[src/rtl/m_seq_gen.sv]
// Parametrised m-sequence LFSR with step enable, seed load, lock-up recovery and wrap strobe.
// Optional period measurement is compiled in with `define M_SEQ_PERIOD_EN.
module m_seq_gen #(
    parameter int unsigned      WIDTH = 20,
    parameter logic [WIDTH-1:0] TAPS  = 20'h00009,
    parameter logic [WIDTH-1:0] SEED  = '1,
    parameter int unsigned      MODE  = 0
) (
    input  logic             sclk,
    input  logic             rst_n,
    input  logic             en,
    input  logic             load,
    input  logic [WIDTH-1:0] seed_in,
    output logic [WIDTH-1:0] m_seq,
    output logic             m_bit,
    output logic             wrap,
    output logic             lockup,
    output logic [WIDTH-1:0] period
);

    logic [WIDTH-1:0] seq_q, seq_d;
    logic [WIDTH-1:0] ref_q, ref_d;
    logic             wrap_q, wrap_d;
    logic             lockup_q, lockup_d;
    logic [WIDTH-1:0] step_val;
    logic             fb;

    always_comb begin
        fb = ^(seq_q & TAPS);
        if (MODE == 0) begin
            step_val = {fb, seq_q[WIDTH-1:1]};
        end else begin
            step_val = (seq_q >> 1) ^ (seq_q[0] ? TAPS : '0);
        end
    end

    always_comb begin
        seq_d    = seq_q;
        ref_d    = ref_q;
        wrap_d   = 1'b0;
        lockup_d = 1'b0;
        if (load) begin
            seq_d = seed_in;
            // A zero seed is loadable but can never be the wrap reference.
            if (seed_in != '0) begin
                ref_d = seed_in;
            end
        end else if (en) begin
            if (seq_q == '0) begin
                seq_d    = {1'b1, {(WIDTH-1){1'b0}}};
                lockup_d = 1'b1;
            end else begin
                seq_d  = step_val;
                wrap_d = (step_val == ref_q);
            end
        end
    end

    always_ff @(posedge sclk or posedge rst_n) begin
        if (rst_n) begin
            seq_q    <= SEED;
            ref_q    <= SEED;
            wrap_q   <= 1'b0;
            lockup_q <= 1'b0;
        end else begin
            seq_q    <= seq_d;
            ref_q    <= ref_d;
            wrap_q   <= wrap_d;
            lockup_q <= lockup_d;
        end
    end

`ifdef M_SEQ_PERIOD_EN
    logic [WIDTH-1:0] cnt_q, cnt_d;
    logic [WIDTH-1:0] period_q, period_d;
    logic             cnt_clr;
    logic             cnt_inc;

    always_comb begin
        cnt_clr  = load | (en & (seq_q == '0));
        cnt_inc  = ~load & en & (seq_q != '0);
        cnt_d    = cnt_q;
        period_d = period_q;
        if (cnt_clr) begin
            cnt_d = '0;
        end else if (cnt_inc) begin
            if (wrap_d) begin
                period_d = cnt_q + 1'b1;
                cnt_d    = '0;
            end else if (cnt_q != '1) begin
                cnt_d = cnt_q + 1'b1;
            end
        end
    end

    always_ff @(posedge sclk or posedge rst_n) begin
        if (rst_n) begin
            cnt_q    <= '0;
            period_q <= '0;
        end else begin
            cnt_q    <= cnt_d;
            period_q <= period_d;
        end
    end

    assign period = period_q;
`else
    assign period = '0;
`endif

    assign m_seq  = seq_q;
    assign m_bit  = seq_q[0];
    assign wrap   = wrap_q;
    assign lockup = lockup_q;

endmodule
[config.mk]
export PLATFORM = asap7
export DESIGN_NAME = m_seq_gen
export DESIGN_NICKNAME = d
export VERILOG_FILES = /design/src/rtl/m_seq_gen.sv
export SDC_FILE = /design/constraint.sdc
export NUM_CORES = 1
export LEC_CHECK = 0
export BUFFER_PORTS_ARGS = -buffer_cell BUFx2_ASAP7_75t_R
export CAP_MARGIN = 40
export CORE_MARGIN = 0.5
export CORE_UTILIZATION = 59
export CORNER = TC
export CTS_CLUSTER_SIZE = 14
export DETAILED_ROUTE_END_ITERATION = 8
export MAX_ROUTING_LAYER = M5
export PLACE_DENSITY = 0.87
export REMOVE_ABC_BUFFERS = 1
export SLEW_MARGIN = 20
export SYNTH_ARGS = -nofsm -noshare
export SYNTH_HDL_FRONTEND = slang
export SYNTH_SLANG_ARGS = --single-unit
export TNS_END_PERCENT = 5
[constraint.sdc]
# times in ps, capacitances in fF
create_clock -name sclk -period 720 [get_ports sclk]
set_input_delay 72 -clock sclk [delete_from_list [all_inputs] [get_ports sclk]]
set_output_delay 72 -clock sclk [all_outputs]
set_load 0.5 [all_outputs]
Word-level counts from Yosys, hierarchy flattened
Cells that the tools add are included.

Register bits: 42. Output and inout port bits: 43. Word-level logic and storage cells: 19.

Equal/unequal tests: 1. Mux-type cells: 9. Reduce and logical (&&, ||, !) cells: 5.

Operators by type and width (number): two-way mux 20 bit (3); == test 20 bit (1); zero test 20 bit (1); nonzero test 20 bit (1); parity 20 bit (1); two-way mux 1 bit (6); AND reduction 2 bit (1); nonzero test 2 bit (1).

Logic depth before layout (Yosys ltp)
Gate-level depths: netlist of run 1.

Depth after elaboration: 5. Mapped depth: 6. Depth with buffers taken out: 5.

Least setup slack after synthesis of run 1
OpenSTA, ideal clock, no wires.

Kind: input -> register. Start point: input port seed_in[8]. End point: register ref_q[6]. Arrival: 258.3 ps. Slack: 442.8 ps. Stages on the path: 5. Path buffers: 1. Path through: OR4x1 OR5x1 OAI21x1 BUFx6f AO22x2.

Cells in the longest elaborated chain, start to end: 2.

RTL lines: start: declaration (line 13) `input logic [WIDTH-1:0] seed_in,`; nonzero test 20 bit (line 45) `if (seed_in != '0) begin`; AND reduction 2 bit (no source line); end signal: assignment (line 67) `ref_q <= ref_d;`; end: declaration (line 22) `logic [WIDTH-1:0] ref_q, ref_d;`.

No other way between the ends. A chain may end at the register's enable or synchronous reset.

Final worst setup path of run 1
Start point: input port load. End point: register wrap_q (netlist: wrap).

Cells in the longest elaborated chain, start to end: 1.

RTL lines: start: declaration (line 12) `input logic load,`; two-way mux 1 bit (line 42) `if (load) begin`; net wrap_d (line 23) `logic wrap_q, wrap_d;`; end signal: assignment (line 68) `wrap_q <= wrap_d;`; end: declaration (line 23).

The timed path passes the listed nets, and every way through them passes these cells.

==> run metrics, run 1 <==
Yosys cell types 26; RSZ-0062 raised after global routing false; Worst R2R Start m_seq[3]; Worst Setup SP load; commonest non-fill, non-tap cell in the layout BUFx2; core box area 57.6 sq um; pre-CTS setup slack 361 ps; Power Dens Cells 3440 nW/um^2; Setup crit end kind register; CTS tree done; Worst Reg-to-Reg Cells 5; area delta synth->final 15.8%; fin. max-slew vios 0; Gate power share 0.287; post-CTS setup repair buffer count 0; Hold WC Path Type primary input to register; Avg WL per Cell 1.83 um; # rows 28; Critical Path AT 341 ps; ordered list of cells on the worst path BUFx2 > INVx1 > NAND2x1 > OR5x1 > OR4x1 > NOR3x1; part of the Yosys area used for sequential elements 0.457; largest area contributor in the netlist DFFASRHQNx1; Worst Path Required 756 ps; fillers 310; via count 2613; WL M3 347 um; GRT Util Overall 0.153; RR Endpoint wrap; # DRC 0; synthesized instance count 247; first-pass GRT wire length 1120 um; Setup-failing EPs final 0; final net count 350; M2 Wirelength 224 um; Setup Skew 5.13 ps; Syn Area/Cell 0.141 sq um; diode count 0; FMAX 3.28 GHz; Die W 8.68 um; clock slew at reported path FFs 36 ps; CP max-delay cell INVx1; Reg2Reg Setup Slack 464 ps; Mapped Area 34.8 sq um; period utilisation layout 0.424; Synth top area share 0.457; share of post-route cells with drive strength above 1 0.328; Startpoint Class primary input; post_cts resized 0; Pleak 22.7 nW; Post-DP HPWL 520 um; internal power 0.0920 mW; Final Non-Filler Cells 382; critical path endpoint wrap; CP Class primary input to register; outcome finished, final reports clean; antenna-violating nets left 0; clock root cell BUFx2; Final Hold Vio Count 0; maximum vdd drop 0.000870 V; placed cells 375; number of port buffers 46; Final GP Congestion 0.617; IO Pins 67; final WL 700 um; Starting Density 0.605; TritonCTS Buffers 5; Hold Buf Count CTS 0; Max-slew headroom 0.218; post-layout instance area 40.3 sq um; minimum clock period after layout 305 ps; setup TNS 0 ps; Longest Clk Path Bufs 2; Largest stage delay, worst path 91 ps; clock network fraction of total power 0.221; die area 75.4 sq um; Sw Share 0.337; H-tree depth 2; largest net degree at the start of global routing 43; drt initial violations 86; M4 WL 88 um; Clock Sinks 42; Util after Layout 0.701; total grt overflow 0; Vert. Die Dim 8.68 um; vias in the first global route 2428; Skew-Pair Late Insertion Delay 54 ps; post-synthesis register bit count 42; Avg Vias per Cell 6.84; Switch Pwr 0.0468 mW; CP max FO 35; Max Used Layer M5; YS warnings 1; setup ws final 415 ps; DR pass1 iterations 4; synth top area cells DFFASRHQNx1 (46%), NAND2x1 (7.0%), BUFx2 (6.7%), OA211x2 (6.4%), AO22x2 (5.4%); placed cell areas 39.8 sq um; worst-margin pin slew 250 ps; most frequent cells in the layout BUFx2 (53), DFFASRHQNx1 (42), TIEHIx1 (42), INVx1 (37), NAND2x1 (28); fraction of power consumed by sequential logic 0.492; Max-Cap Viols 0
==> sequential cells by signal (all words and copies together) (netlist names) <==
register,flops
lockup,1
wrap,1
m_seq,20
ref_q,20
==> worst max-delay path, delay by kind of cell <==
kind,cells,cell delay (ps)
buffers and inverters,2,146
and+or+nand+nor,4,115
==> per-stage QoR <==
step	power (mW)	hold slack [ps]
after global placement	0.109	71.4
after global routing	0.143	32.0
after floorplan	0.0963	69.0
final	0.139	34.7
after CTS	0.138	35.1
after detailed placement	0.109	72.4
==> how the worst min path moves through the flow <==
stage	start	endpoint	slack [ps]	cells past startpoint
2_1_floorplan	ref_q[1]	ref_q[1]	69	2
3_3_place_gp	ref_q[1]	ref_q[1]	71	2
3_5_place_dp	ref_q[1]	ref_q[1]	72	2
4_1_cts	seed_in[19]	m_seq[19]	35	2
5_1_grt	seed_in[15]	m_seq[15]	32	2
6_report	seed_in[15]	m_seq[15]	35	2
==> cells by family after synthesis <==
kind of cell           after synthesis  synth area share
XOR/XNOR                            10            0.0460
AND/OR/NAND/NOR                     49             0.133
AO/OA/AOI/OAI                       72             0.238
other                                2           0.00251
flip-flops                          42             0.457
buffers and inverters               72             0.123
==> cells in the mapped netlist, drive strengths merged <==
cell,number
TIEHI,1
AO22,19
INV,38
AND3,1
NAND2,28
OR5,2
XNOR2,1
AND2,1
OA21,9
DFFASRHQN,42
TIELO,1
OR3,2
OAI22,2
BUF,34
OAI21,1
AND4,5
AO221,1
XOR2,9
OA211,19
AND5,1
AO222,1
NOR3,1
AO21,20
OR4,8
==> cell type report <==
cell class,instances,area (sq um),share of cell area
tap,56,1.63,0.0405
tie,62,2.71,0.0672
multi-input combinational,131,14.5,0.360
sequential,42,15.9,0.395
inverter,38,1.68,0.0416
clock buffer,7,0.510,0.0126
timing repair buffer,46,3.35,0.0831
==> layer usage <==
layer,up-vias,track usage
M7,-,-
M6,0,-
M5,0,0.0532
M4,53,0.0314
M3,242,0.231
M2,1401,0.263
M1,917,-
==> power groups by stage <==
stage / Sequential [mW] / Combinational, mW / Clock, mW
floorplan: 0.0688 / 0.0274 / 0
global placement: 0.0700 / 0.0388 / 0
detailed placement: 0.0701 / 0.0393 / 0
CTS: 0.0683 / 0.0394 / 0.0305
global route: 0.0687 / 0.0416 / 0.0325
finish: 0.0684 / 0.0398 / 0.0307
(Power assumes the default switching activity.)
==> run 2: changes to the inputs <==
--- a/config.mk
+++ b/config.mk
@@ -8,12 +8,12 @@
 export BUFFER_PORTS_ARGS = -buffer_cell BUFx2_ASAP7_75t_R
 export CAP_MARGIN = 40
 export CORE_MARGIN = 0.5
-export CORE_UTILIZATION = 59
+export CORE_UTILIZATION = 49
 export CORNER = TC
 export CTS_CLUSTER_SIZE = 14
 export DETAILED_ROUTE_END_ITERATION = 8
 export MAX_ROUTING_LAYER = M5
-export PLACE_DENSITY = 0.87
+export PLACE_DENSITY = 0.78
 export REMOVE_ABC_BUFFERS = 1
 export SLEW_MARGIN = 20
 export SYNTH_ARGS = -nofsm -noshare
==> constraint.sdc (replaced) <==
# times in ps, capacitances in fF
create_clock -name sclk -period 256 [get_ports sclk]
set_input_delay 25.6 -clock sclk [delete_from_list [all_inputs] [get_ports sclk]]
set_output_delay 25.6 -clock sclk [all_outputs]
set_load 0.5 [all_outputs]
==> run metrics, run 2 (same netlist as run 1, synthesis figures left out) <==
number of port buffers 46 (unchanged); Critical Path AT 279 ps (-62 ps); Largest stage delay, worst path 77 ps (-13 ps); FMAX 4.13 GHz; fillers 397 (+28%); Hold WC Path Type primary input to register; Worst Path Required 293 ps (-463 ps); CP max FO 4 (-89%); Worst Reg-to-Reg Cells 5 (unchanged); final net count 384 (+9.7%); post-layout instance area 43.6 sq um (+8.0%); Pwr Total 0.434 mW (+210%); GRT Util Overall 0.142 (-0.0108); ordered list of cells on the worst path INVx1 > AO22x1 > OR4x1 > OR4x1 > NOR3x1; largest net degree at the start of global routing 43 (unchanged); worst hold slack 2.58 ps (-32.1 ps); Startpoint Class register; placed cells 392 (+4.5%); Setup Skew 6.37 ps (+1.23 ps); Avg Vias per Cell 6.35 (-7.2%); Pleak 26.0 nW (+15%); placed cell areas 41.0 sq um (+3.0%); clock root cell BUFx2; clock slew at reported path FFs 41 ps (+4 ps); period utilisation layout 0.945; Buf+Inv Stages, Crit Path 1 (-1); area delta synth->final 25.0%; Clock Sinks 42 (unchanged); commonest non-fill, non-tap cell in the layout BUFx2; Skew-Pair Late Insertion Delay 56 ps (+2 ps); die area 88.9 sq um (+18%); outcome finished, final reports clean; diode count 0 (unchanged); Reg2Reg Setup Slack 14 ps (-450 ps); RSZ-0062 raised after global routing false; Power Dens Cells 9960 nW/um^2 (+190%); RR Endpoint wrap; Final Hold Vio Count 0 (unchanged); total grt overflow 0 (unchanged); setup ws final 14.1 ps (-401 ps); # rows 31 (+11%); maximum vdd drop 0.00237 V (+170%); CP max-delay cell DFFASRHQNx1; Avg WL per Cell 1.78 um (-3.1%); # DRC 0 (unchanged); hold endpoint m_seq[17]; Die W 9.43 um (+8.6%); Starting Density 0.497 (-0.108); IO Pins 67 (unchanged); Final GP Congestion 0.565 (-8.4%); worst-margin pin slew 108 ps (-142 ps); Post-DP HPWL 571 um (+9.8%); Worst R2R Start m_seq[14]; most frequent CP cell OR4x1; Util after Layout 0.622 (-0.0792); final WL 751 um (+7.3%); Longest Clk Path Bufs 2 (unchanged); pre-CTS setup slack 21.2 ps (-340 ps); setup TNS 0 ps (unchanged); Setup-failing EPs final 0 (unchanged); Setup crit end kind register; core box area 70.1 sq um (+22%); via count 2686 (+2.8%); WHS Path Cells 3 (+1); antenna-violating nets left 0 (unchanged); Max-Cap Viols 0 (unchanged); Final Non-Filler Cells 423 (+11%); first-pass GRT wire length 1190 um (+6.2%); Top delay family on crit path simple AND/OR/NAND/NOR gates; DR pass1 iterations 3 (-1); fin. max-slew vios 0 (unchanged); share of post-route cells with drive strength above 1 0.393 (+0.0651); worst hold start seed_in[17]; CTS tree done; vias in the first global route 2494 (+2.7%); Max-slew headroom 0.662 (+0.444); most frequent cells in the layout BUFx2 (74), DFFASRHQNx1 (42), TIEHIx1 (42), INVx1 (37), NAND2x1 (28); drt initial violations 54 (-37%); minimum clock period after layout 242 ps; Vert. Die Dim 9.43 um (+8.6%); TritonCTS Buffers 5 (unchanged); CP Class register to register; H-tree depth 2 (unchanged)
-- run 2: changes by cell type in the layout (fill, tap and decap cells not counted), sizes merged --
cell	delta
BUF	+34
INV	+1
-- run 2: area by class of cell --
type                       instances  area (sq um)  share of cell area
sequential                        42          15.9               0.366
multi-input combinational        131          14.5               0.334
timing repair buffer              80          6.05               0.139
tie                               62          2.71              0.0623
tap                               62          1.81              0.0415
inverter                          38          1.68              0.0385
clock buffer                       7         0.773              0.0177
clock inverter                     1        0.0729             0.00167
-- run 2: how the worst max path moves through the flow --
stage | startpoint | to | slack, ps | depth (start not counted)
finish | m_seq[14] | wrap | 14 | 5
global route | m_seq[14] | wrap | 10 | 5
CTS | m_seq[14] | wrap | 16 | 5
detailed placement | m_seq[2] | wrap | 21 | 4
global placement | m_seq[14] | wrap | 24 | 5
floorplan | seed_in[8] | ref_q[0] | -0.6 | 4
-- run 2: worst min-delay path: cells and delay by family --
kind                   cells  cell delay, ps
buffers and inverters      2              34
AO/OA/AOI/OAI              1              21
-- run 2: repair_timing --
item,4_1_cts,5_1_grt
hold buffers,21,2
gates resized for setup,0,0
setup buffers,0,0
hold endpoints to repair,42,3
-- run 2: routing by layer --
metal | track usage | wire [um] | vias up
M7 | - | 0 | -
M6 | - | 0 | 0
M2 | 0.253 | 254 | 1405
M5 | 0.0340 | 29 | 0
M3 | 0.223 | 374 | 254
M1 | - | - | 986
M4 | 0.0229 | 92 | 41
-- run 2: where the power goes --
part	leakage, nW	switching (mW)	internal, mW
logic	17.6	0.0558	0.0673
registers	7.37	0.0197	0.172
clock network	1.03	0.0648	0.0542
total	26.0	0.140	0.293
